`src/rtl/mem_stage_lsu.sv`:
```
// mem_stage_lsu: memory stage retiring ALU results and doing LW/SW over a req/ack port with misalign/timeout faults
module mem_stage_lsu #(
  parameter int DBITS = 32,
  parameter int TIMEOUT = 16
) (
  input  logic             clk,
  input  logic             reset,
  input  logic             agex_valid,
  input  logic [1:0]       agex_op,
  input  logic [DBITS-1:0] agex_pc,
  input  logic             agex_wr_reg,
  input  logic [4:0]       agex_reg_dest,
  input  logic [DBITS-1:0] agex_result,
  input  logic [DBITS-1:0] agex_mem_addr,
  output logic             mem_stall,
  output logic             dmem_req,
  output logic             dmem_we,
  output logic [DBITS-1:0] dmem_addr,
  output logic [DBITS-1:0] dmem_wdata,
  input  logic             dmem_ack,
  input  logic [DBITS-1:0] dmem_rdata,
  output logic             wb_valid,
  output logic [DBITS-1:0] wb_pc,
  output logic             wb_wr_reg,
  output logic [4:0]       wb_reg_dest,
  output logic [DBITS-1:0] wb_data,
  output logic [1:0]       wb_fault,
  output logic             fwd_pending,
  output logic [4:0]       fwd_reg_dest
);
  localparam int CW = $clog2(TIMEOUT);
  typedef enum logic {IDLE, ACCESS} state_t;
  state_t state, state_nx;
  logic [CW-1:0]    cnt;
  logic             cap_lw, cap_wr;
  logic [4:0]       cap_dest;
  logic [DBITS-1:0] cap_pc;
  logic accept, is_mem, misalign, go_access, in_access, timed_out;
  assign accept    = (state == IDLE) && agex_valid;
  assign is_mem    = (agex_op == 2'b01) || (agex_op == 2'b10);
  assign misalign  = agex_mem_addr[1:0] != 2'b00;
  assign go_access = accept && is_mem && !misalign;
  assign in_access = state == ACCESS;
  assign timed_out = in_access && !dmem_ack && (cnt == CW'(TIMEOUT - 1));
  always_ff @(posedge clk)
    state <= reset ? IDLE : state_nx;
  always_comb begin
    state_nx = state;
    if (state == IDLE) state_nx = go_access ? ACCESS : IDLE;
    else state_nx = (dmem_ack || timed_out) ? IDLE : ACCESS;
  end
  always_comb begin
    mem_stall    = in_access;
    fwd_pending  = in_access && cap_lw && cap_wr;
    fwd_reg_dest = fwd_pending ? cap_dest : 5'd0;
  end
  always_ff @(posedge clk) begin
    if (reset) begin
      cnt         <= '0;
      cap_lw      <= 1'b0;
      cap_wr      <= 1'b0;
      cap_dest    <= '0;
      cap_pc      <= '0;
      dmem_req    <= 1'b0;
      dmem_we     <= 1'b0;
      dmem_addr   <= '0;
      dmem_wdata  <= '0;
      wb_valid    <= 1'b0;
      wb_pc       <= '0;
      wb_wr_reg   <= 1'b0;
      wb_reg_dest <= '0;
      wb_data     <= '0;
      wb_fault    <= 2'b00;
    end else begin
      wb_valid <= 1'b0;
      if (accept && !is_mem) begin
        wb_valid    <= 1'b1;
        wb_pc       <= agex_pc;
        wb_wr_reg   <= agex_wr_reg;
        wb_reg_dest <= agex_reg_dest;
        wb_data     <= agex_result;
        wb_fault    <= 2'b00;
      end else if (accept && misalign) begin
        wb_valid    <= 1'b1;
        wb_pc       <= agex_pc;
        wb_wr_reg   <= 1'b0;
        wb_reg_dest <= agex_reg_dest;
        wb_data     <= agex_result;
        wb_fault    <= 2'b01;
      end else if (go_access) begin
        cnt        <= '0;
        cap_lw     <= agex_op == 2'b01;
        cap_wr     <= agex_wr_reg;
        cap_dest   <= agex_reg_dest;
        cap_pc     <= agex_pc;
        dmem_req   <= 1'b1;
        dmem_we    <= agex_op == 2'b10;
        dmem_addr  <= {agex_mem_addr[DBITS-1:2], 2'b00};
        dmem_wdata <= agex_result;
      end
      // ack outranks a timeout landing on the same cycle
      if (in_access && dmem_ack) begin
        dmem_req    <= 1'b0;
        wb_valid    <= 1'b1;
        wb_pc       <= cap_pc;
        wb_wr_reg   <= cap_lw && cap_wr;
        wb_reg_dest <= cap_dest;
        wb_data     <= cap_lw ? dmem_rdata : dmem_wdata;
        wb_fault    <= 2'b00;
      end else if (timed_out) begin
        dmem_req    <= 1'b0;
        wb_valid    <= 1'b1;
        wb_pc       <= cap_pc;
        wb_wr_reg   <= 1'b0;
        wb_reg_dest <= cap_dest;
        wb_fault    <= 2'b10;
      end else if (in_access) begin
        cnt <= cnt + 1'b1;
      end
    end
  end
endmodule

```
`config.mk`:
```
export PLATFORM = ihp-sg13g2
export DESIGN_NAME = mem_stage_lsu
export DESIGN_NICKNAME = d
export VERILOG_FILES = /design/src/rtl/mem_stage_lsu.sv
export SDC_FILE = /design/constraint.sdc
export NUM_CORES = 1
export LEC_CHECK = 0
export BUFFER_PORTS_ARGS = -buffer_cell sg13g2_buf_2
export CORE_ASPECT_RATIO = 1.5
export CORE_MARGIN = 35
export CORE_UTILIZATION = 48
export CTS_CLUSTER_SIZE = 8
export DETAILED_ROUTE_END_ITERATION = 10
export HOLD_SLACK_MARGIN = 0.08
export PLACE_DENSITY = 0.85
export SLEW_MARGIN = 5
export SYNTH_ARGS = -nofsm -noshare
export SYNTH_HDL_FRONTEND = slang
export SYNTH_SLANG_ARGS = --single-unit
```
`constraint.sdc`:
```
create_clock -name clk -period 1.06 [get_ports clk]
set_clock_uncertainty 0.1 [all_clocks]
set_input_delay 0.212 -clock clk [delete_from_list [all_inputs] [get_ports clk]]
set_output_delay 0.212 -clock clk [all_outputs]
set_load 0.02 [all_outputs]
```
## Yosys cells after proc, flatten, opt, wreduce, memory -nomap -nowiden

Cells that the tools add are included.

- Add/subtract/negate cells: 1
- Equal/unequal tests: 3
- Multiplexer cells: 33
- Bitwise operators: 3
- Reduce and logical (&&, ||, !) cells: 24

Operators with widths:

| kind | count |
|---|---|
| $mux 32 | 8 |
| $mux 5 | 5 |
| $mux 4 | 6 |
| $logic_and 1x1->1 | 11 |
| $mux 1 | 11 |
| $mux 2 | 3 |
| $reduce_bool 3->1 | 2 |
| $add 4x1->4 const B | 1 |
| $eq 4x4->1 const B | 1 |
| $reduce_bool 4->1 | 1 |
| $reduce_or 4->1 | 1 |
| $logic_not 1->1 | 3 |
| $not 1->1 | 3 |
| $reduce_and 3->1 | 1 |
| $reduce_or 3->1 | 1 |
| $eq 2x1->1 const B | 1 |
| $eq 2x2->1 const B | 1 |
| $logic_or 1x1->1 | 2 |
| $reduce_bool 2->1 | 1 |
| $reduce_or 2->1 | 1 |

- Flip-flop bits (word level): 181
- Logic and storage cells: 81

## Depth between registers and ports, before layout

Gate-level depths: netlist of run 1.

- Depth after elaboration: 10
- Depth in mapped cells: 8

## Least setup slack after synthesis of run 1

No wires, ideal clock.

- Path type: reg2reg
- Start point: register state, in the netlist mem_stall
- End point: register cap_dest[0]
- Library setup time: 126 ps
- Arrival time: 935 ps
- Path slack: -101 ps
- Cell stages (with the launch flop): 9
- Path buffers: 4
- Period minus slack after synthesis: 1161 ps
- Cells stage by stage: dfrbpq_1 -> buf_8 -> nand2b_1 -> nor3_1 -> buf_2 -> buf_8 -> buf_8 -> nand2_1 -> a21oi_1

- Cells in the longest elaborated chain, start to end: 5
- Elaborated cells on any way between the ends: 9
- Classes of those cells: bitwise (3); reduce/logical (6)

Ends and longest elaborated chain:

| item | RTL line | text |
|---|---|---|
| from (decl) | 33 | `state_t state, state_nx;` |
| from (signal assigned) | 46 | `state <= reset ? IDLE : state_nx;` |
| $not 1->1 (*) | - |  |
| $logic_and 1x1->1 (*) | 39 | `assign accept = (state == IDLE) && agex_valid;` |
| $logic_and 1x1->1 (on tied branches) | 42, 76, 83 |  |
| $logic_and 1x1->1 / $not 1->1 (equally long branches) | - |  |
| $reduce_and 3->1 (no source line) (*) | - |  |
| to (signal assigned) | 94 | `cap_dest <= agex_reg_dest;` |
| to (decl) | 36 | `logic [4:0] cap_dest;` |

Every way passes the cells marked *; elsewhere a longest branch is shown, timed or not.
A chain may end at the register's enable or synchronous reset.

## Worst setup path in the final report of run 1

- Start point: register state, in the netlist mem_stall
- End point: register wb_data[29]

- Cells in the longest elaborated chain, start to end: 5
- Elaborated cells on any way between the ends: 8
- Classes of those cells: mux (2); bitwise (1); reduce/logical (5)

Ends and longest elaborated chain:

| item | RTL line | text |
|---|---|---|
| $not 1->1 | - |  |
| $logic_and 1x1->1 | 39 |  |
| $logic_and 1x1->1 | 76 | `if (accept && !is_mem) begin` |
| $mux 32 | 76 |  |
| $mux 32 | 102 | `if (in_access && dmem_ack) begin` |
| to (signal assigned) | 81 | `wb_data <= agex_result;` |
| to (signal assigned) | 88 | `wb_data <= agex_result;` |
| to (signal assigned) | 108 | `wb_data <= cap_lw ? dmem_rdata : dmem_wdata;` |
| to (decl) | 26 | `output logic [DBITS-1:0] wb_data,` |

Parallel ways exist; a longest one is shown, timed or not.

==> flow_results.org, run 1 <==
** Status
- Outcome :: finished with violations
- The final reports fail on max-fanout violations, negative setup slack.

** Global route
- The number of global-route vias before repair was approximately 10k.
- Entering global routing, the biggest net connects 17 pins.
- For this run the aggregate overflow at the end of global routing stands at 0.
- Across every metal layer, demand over resource in global routing totals 0.118.
- Antenna violations before repair :: 0
- Wire length of the first global-routing pass :: between 80,000 and 90,000 um

** Clocking
- Clock-pin slew was measured on the worst setup and hold paths at approximately 0.03 ns.
- Master cell of the clock root buffer :: buf_8
- Worst-case clock buffer depth :: 3
- H-tree depth :: 5
- TritonCTS built the clock tree.
- Total clock buffers created by CTS :: between 40 and 50
- Clock latency reported for the late side of the worst-skew pair :: about 0.38 ns
- Counting every sink on the clock net gives between 150 and 200.

** Hold path
- Worst min-delay path class :: input port to flop
- Startpoint of the most critical hold path :: agex_valid

** STA
- Dividing the final minimum period by the clock period gives 1.39.
- Worst slew pin tran :: ~0.24 ns
- Max-fanout violation count :: 1
- Max frequency :: 681 MHz
- For the finished layout, the period the worst path requires is 1.47 ns.
- The hold violation count in the final report was 0.
- Final hold analysis gives a worst-case slack of 0.157 ns.
- The count of pins over their slew limit was 0.
- The worst pin sits at a relative slew slack of 0.903.
- Setup repair after global routing could not meet its margin everywhere.
- Setup slack of the critical path after layout :: -0.409 ns
- Final setup violating endpoints :: just under 200

** Run
- The tool flagged a number of max-cap violations equal to 0.

** Yosys
- The netlist uses 32 different library cells.
- Of the post-synthesis cell area, the dominant cell type holds 0.544.
- Library cell occupying the most area in the post-synthesis netlist :: dfrbpq_1
- The synthesized netlist occupies a cell area of roughly 16,000 um^2.
- For this run, the register share of the synthesized area comes to 0.544.
- Counting every instance in the synthesized netlist gives ~950.
- In the post-synthesis netlist, the biggest area contributors are dfrbpq_1, nand2_1, a21oi_1.
- Yosys warning total :: 1
- Yosys instantiated no cell more often than nand2_1.
- Mean Syn Cell Area :: between 15 and 20 um^2
- Synthesis inferred between 150 and 200 register bits.
- Leading cell types by count after synthesis :: nand2_1, dfrbpq_1, a21oi_1, nand3_1, buf_1
- In the synthesized netlist the dominant register cell turns out to be dfrbpq_1.

** Floorplan
- Row count :: 58
- The floorplan step set the die height to about 300 um.
- Top-level port count :: between 200 and 300
- Total number of tap cells :: 0
- For this configuration, the core starts out at a cell density of 0.495.
- The die covers 65,200 um^2.
- The core region is approximately 33,000 um^2.
- Width of the die :: 220 um

** Final layout
- Fin nets :: between 1.5k and 2k
- Measured on the finished design, the core utilization comes to 0.819.
- Area added between synthesis and finish :: 65.6%
- Proportion of layout cells with a drive suffix above 1 :: 0.352
- Diodes inserted :: 0

** Route
- The routed design has 64,900 um of wire.
- Dividing the detail-routed wire length by the instance count gives around 38 um.
- Via density per instance :: around 6.4
- Routed via count :: around 11k
- DRC Markers :: 0
- First-pass iteration count of the detailed router :: 5
- Remaining antenna violation count after routing :: 0
- Iteration-0 DRC count of the detailed router :: between 1k and 1.5k

** Pwr
- For this design the static power due to leakage is a little over 0.7 uW.
- Power density normalized to cell area :: approximately 700 nW/um^2
- VDD sags by at most approximately 12 mV.
- Post-layout power :: around 19,000 uW

** Placement
- Input and output buffers added on the ports amount to ~280.
- Placed wire-length estimate :: approximately 37,000 um
- Routability-driven placement finished with a final weighted congestion of between 0.5 and 0.6.

** Worst setup path
- Endpoint class of the critical path :: flop
- Worst flop-to-flop path endpoint :: wb_data[29]
- Register-to-Register Setup Slack :: -0.41 ns
- For the worst setup path, the data required time is 1.19 ns.
- Endpoint of the most critical setup path :: wb_data[29]
- The worst register-to-register path begins at mem_stall.
- Data arrives at the worst endpoint at around 1.6 ns.
- Worst setup path startpoint :: mem_stall
- STA classifies the critical path startpoint as a flop.
- Along the worst path, the maximum fanout reaches 8.
- Cell count of the worst reg-to-reg path :: 11
- Setup CP Type :: flop to flop
==> area by class of cell <==
cell class / count / area (um^2)
timing repair buffer: 620 / 8530
clock buffer: 49 / 1500
multi-input combinational: 640 / 6510
tie: 183 / 1330
fill: 957 / 5950
sequential: 181 / 8870
inverter: 34 / 187
clock inverter: 11 / 59.9
==> cell usage in the layout (no fill, tap or decap), types with 2 or more instances in the layout <==
master	count
a221oi_1	33
dlygate4sd3_1	136
nor2b_1	2
nor2_2	3
buf_1	56
nor2b_2	2
a21oi_2	67
nand4_1	4
dfrbpq_1	179
mux2_1	32
nand3_1	98
tiehi	181
nand2_1	197
nor3_2	4
and2_1	5
a21oi_1	75
tielo	2
buf_16	38
nor4_2	7
buf_4	8
buf_8	114
nand2_2	37
nor2_1	13
buf_2	317
nand2b_1	36
dfrbpq_2	2
inv_1	44
nor3_1	9
o21ai_1	4
==> worst min path at each step <==
| stage | cells past startpoint | slack [ns] | end |
|---|---|---|---|
| 2_1_floorplan | 2 | 0.18 | cap_pc[0] |
| 3_3_place_gp | 2 | 0.18 | wb_pc[24] |
| 3_5_place_dp | 2 | 0.19 | dmem_addr[2] |
| 4_1_cts | 5 | 0.08 | wb_fault[0] |
| 5_1_grt | 5 | 0.14 | wb_fault[0] |
| 6_report | 5 | 0.16 | wb_fault[0] |
==> routing by layer <==
layer / part of all wire / GRT usage / wire, um / up-vias
Metal5: 0.0011 / 0 / 74 / -
Metal4: 0.11 / 0.0105 / 7060 / 12
Metal3: 0.39 / 0.164 / 25500 / 880
Metal2: 0.50 / 0.311 / 32300 / 5338
Metal1: - / - / - / 4732
==> through the flow <==
stage	setup WS [ns]	setup TNS (ns)	instance area (um^2)	std cells
after global placement	-0.306	-43.75	21700	1498
after global routing	-0.476	-67.81	27000	1718
final	-0.409	-57.94	27000	1718
after detailed placement	-0.331	-47.23	21700	1498
after floorplan	-0.0607	-7.16	17800	1127
after CTS	-0.302	-38.14	26200	1705
==> report_power, final <==
group | internal, uW | switching [uW] | total [uW]
registers | 9600 | 138 | 9730
logic | 1160 | 1110 | 2270
clock network | 4520 | 2430 | 6940
total | 15300 | 3670 | 18900
==> cells by family after synthesis <==
logic type             Yosys count  share of synthesized area
AND/OR/NAND/NOR                424                      0.215
AO/OA/AOI/OAI                  182                      0.123
flip-flops                     181                      0.544
buffers and inverters          123                     0.0795
multiplexers                    32                     0.0356
XOR/XNOR                         2                    0.00178
other                            2                   0.000891
==> worst max-delay path, cell delays in order (launching register included) <==
cell and delay (ns):
dfrbpq_2 0.19, buf_8 0.08, buf_2 0.09, buf_8 0.08
nor2b_2 0.08, o21ai_1 0.15, buf_8 0.14, buf_1 0.09
buf_8 0.08, buf_8 0.08, nand3_1 0.04, nand3_1 0.12
==> repair_timing <==
action	CTS	global route
setup buffers	12	17
gates resized for setup	62	120
endpoints found under the setup margin	186	243
hold endpoints to repair	174	0
hold buffers	136	0
pin swaps	13	43
Note: power is estimated with default switching activity, not from simulation.
==> run 2: changes to the inputs <==
--- a/config.mk
+++ b/config.mk
@@ -6,13 +6,14 @@
 export NUM_CORES = 1
 export LEC_CHECK = 0
 export BUFFER_PORTS_ARGS = -buffer_cell sg13g2_buf_2
-export CORE_ASPECT_RATIO = 1.5
+export CORE_ASPECT_RATIO = 1.1
 export CORE_MARGIN = 35
 export CORE_UTILIZATION = 48
 export CTS_CLUSTER_SIZE = 8
 export DETAILED_ROUTE_END_ITERATION = 10
 export HOLD_SLACK_MARGIN = 0.08
 export PLACE_DENSITY = 0.85
+export REMOVE_ABC_BUFFERS = 1
 export SLEW_MARGIN = 5
 export SYNTH_ARGS = -nofsm -noshare
 export SYNTH_HDL_FRONTEND = slang
==> flow_results.org, run 2 (synthesis results as in run 1) <==
** Status
- Outcome: finished with violations (unchanged).
- Failing checks :: max-fanout violations, negative setup slack (unchanged)

** Route
- Wire length on Metal4 :: 9190 um (was 7060 um)
- The via count normalized by instance count was 6.59 (was 6.38).
- First-pass iteration count of the detailed router :: 5 (unchanged)
- Metal3 layer wire length in the routed design :: 27,700 um (was 25,500 um)
- DRC Markers :: 0 (unchanged)
- Routed via count :: 11.5k (was 11.0k)
- Remaining antenna violation count after routing :: 0 (unchanged)
- Routed length per placed instance :: 41.2 um (was 37.8 um)
- The final wirelength was 71,900 um (was 64,900 um).
- The number of DRC markers after the initial detailed-route iteration is 1,368 (was 1,122).
- Metal2 layer wirelength in the final routing :: 34,800 um (was 32,300 um)

** STA
- Max-fanout violation count :: 1 (unchanged)
- The worst relative slew slack came to 0.880 (was 0.903).
- The fmax is 718 MHz (was 681 MHz).
- The count of pins over their slew limit was 0 (unchanged).
- Final setup violating endpoints :: 190 (was 199)
- RSZ-0062 raised after global routing: true (unchanged).
- Period Utilization, post-route :: 1.31 (was 1.39)
- The measured slew at the worst slew-check pin came to 0.301 ns (was 0.243 ns).
- The post-route minimum period is 1.39 ns (was 1.47 ns).
- The worst hold margin came to 0.139 ns (was 0.157 ns).
- The final setup slack of the worst path is -0.333 ns (was -0.409 ns).
- The hold violation count in the final report is 0 (unchanged).

** Floorplan
- The height of the die was 263 um (was 296 um).
- The boundary pin count is 286 (unchanged).
- Row count :: 50 (was 58)
- The area of the die is 64,700 um^2 (was 65,200 um^2).
- The number of tap cells inserted was 0 (unchanged).
- Effective utilization at floorplan :: 0.492 (was 0.495)
- Width of the die :: 246 um (was 220 um)
- The area of the core came to 33,100 um^2 (was 32,900 um^2).

** Worst setup path
- The classification of the worst setup path is flop to flop (unchanged).
- Endpoint class of the critical path :: flop (unchanged)
- The endpoint of the worst register-to-register path is dmem_addr[3] (was wb_data[29]).
- Register-to-Register Setup Slack :: -0.33 ns (was -0.41 ns)
- Required time of the worst setup path :: 1.20 ns (was 1.19 ns)
- The critical register-to-register path startpoint is mem_stall (unchanged).
- The maximum fanout encountered on the critical timing path is 7 (was 8).
- Kind of start point of the critical path :: flop (unchanged)
- Arrival time at the worst endpoint :: 1.53 ns (was 1.60 ns)
- The number of cells on the worst reg-to-reg path came to 9 (was 11).

** Hold path
- Startpoint of the most critical hold path :: reset (was agex_valid)
- End of the worst hold path :: wb_reg_dest[4] (was wb_fault[0])
- The type of the tightest min-delay check is input port to flop (unchanged).
- Worst hold path depth :: 3 (was 5)

** Global route
- The global-route wire length before repair was 87,900 um (was 86,100 um).
- Maximum number of pins on one net before global-route repair :: 17 (unchanged)
- The global-route total usage across every layer was 0.121 (was 0.118).
- Number of global-route vias before repair :: 10.4k (was 10.3k)
- The leftover overflow at the end of global routing is 0 (unchanged).
- The number of antenna violations at the first check in global routing came to 1 (was 0).

** Final layout
- The post-synthesis to final-layout area growth was 75.7% (was 65.6%).
- The final standard cell area without fillers is 28,600 um^2 (was 27,000 um^2).
- Fill cells :: 851 (was 957)
- Diodes inserted :: 0 (unchanged)
- Core utilization of the finished layout :: 0.864 (was 0.819)
- Highest-count cells in the layout ignoring fill and taps :: buf_2, tiehi, dfrbpq_1, buf_8, nand2_1 (was buf_2, nand2_1, tiehi, dfrbpq_1, dlygate4sd3_1)
- The fraction of layout instances using a drive strength above 1 was 0.410 (was 0.352).
- The number of nets in the final layout came to 1,874 (was 1,849).
- Most common cell after layout, fill and taps aside :: buf_2 (unchanged)

** Clocking
- The number of sinks handled by clock tree synthesis came to 181 (unchanged).
- The total number of H-tree levels was 5 (unchanged).
- The buffer cell driving the clock tree root is buf_8 (unchanged).
- The total clock buffers created by CTS is 49 (unchanged).
- The later-pin clock latency in the skew report was 0.38 ns (about the same).
- The maximum clock path buffer count is 3 (unchanged).
- The CTS tree was built (unchanged).
- The clock-pin slew on the worst setup and hold paths was 0.04 ns (was 0.03 ns).

** Placement
- Placed wire-length estimate :: 38,000 um (was 37,000 um)
- GPL Wtd Cong :: 0.617 (was 0.598)
- Area of placed instances :: 21,500 um^2 (was 21,700 um^2)
- The number of buffer cells added on primary ports came to 283 (unchanged).

** Pwr
- Power density normalized to cell area :: 675 nW/um^2 (was 702 nW/um^2)
- Leak pwr :: 0.666 uW (was 0.707 uW)
- Worst VDD drop :: 17.3 mV (was 11.9 mV)

** Run
- The number of violations of the max-capacitance limit was 0 (unchanged).
## run 2: changes by cell type in the layout (fill, tap and decap cells not counted), moves of 11 or more
cell	before	now
buf_16	38	50
a21oi_1	75	44
dfrbpq_2	2	28
buf_8	114	153
nand2_2	37	86
a21oi_2	67	98
buf_2	317	261
nand2_1	197	148
dfrbpq_1	179	153
buf_4	8	19
buf_1	56	77
## run 2: per-stage QoR
step	worst slack [ns]	cells	total power [uW]	setup TNS (ns)
after floorplan	-2.87	1038	10400	-457.20
after global placement	-0.258	1494	11300	-38.16
after detailed placement	-0.288	1496	11300	-41.77
after CTS	-0.325	1712	18500	-35.04
after global routing	-0.403	1743	19700	-53.13
final	-0.333	1743	19300	-42.52
## run 2: worst max-delay path by stage
stage | slack [ns] | cells after the start | to | startpoint
2_1_floorplan | -2.87 | 4 | cap_dest[0] | mem_stall
3_3_place_gp | -0.26 | 8 | dmem_addr[4] | agex_mem_addr[0]
3_5_place_dp | -0.29 | 8 | dmem_addr[11] | agex_mem_addr[0]
4_1_cts | -0.33 | 4 | fwd_reg_dest[2] | mem_stall
5_1_grt | -0.40 | 9 | dmem_addr[3] | mem_stall
6_report | -0.33 | 9 | dmem_addr[3] | mem_stall
## run 2: area by class of cell
| type | count | area, um^2 | area share |
|---|---|---|---|
| clock buffers | 49 | 1500 | 0.0525 |
| clock inverters | 11 | 59.9 | 0.00209 |
| inverters | 34 | 187 | 0.00653 |
| multi-input cells | 640 | 6870 | 0.240 |
| flip-flops and latches | 181 | 8920 | 0.312 |
| tie cells | 183 | 1330 | 0.0464 |
| repair buffers | 645 | 9760 | 0.341 |
## run 2: power by group
group          switching, uW  internal [uW]  total (uW)
logic                   1200           1290        2490
clock network           2540           4520        7060
registers                159           9610        9760
total                   3900          15400       19300
## run 2: routing by layer
layer / part of all wire / vias to the layer above / global-route usage
Metal5: 0.0017 / - / 0
Metal4: 0.13 / 26 / 0.0139
Metal3: 0.39 / 1055 / 0.176
Metal2: 0.48 / 5641 / 0.312
Metal1: - / 4763 / -
## run 2: repair_timing
item | CTS | global route
endpoints found under the setup margin | 191 | 232
gates resized for setup | 112 | 279
pin swaps | 52 | 98
setup buffers | 22 | 39
hold endpoints to repair | 172 | 0
hold buffers | 134 | 0
cloned | 0 | 0
## run 2: worst max-delay path, stage by stage, from the launching register on
cell and delay [ns]:
dfrbpq_2 0.19, buf_1 0.08, buf_8 0.08, nand2b_2 0.13
nor3_2 0.15, buf_8 0.15, buf_16 0.09, buf_8 0.08
nand2_1 0.10, a21oi_1 0.10
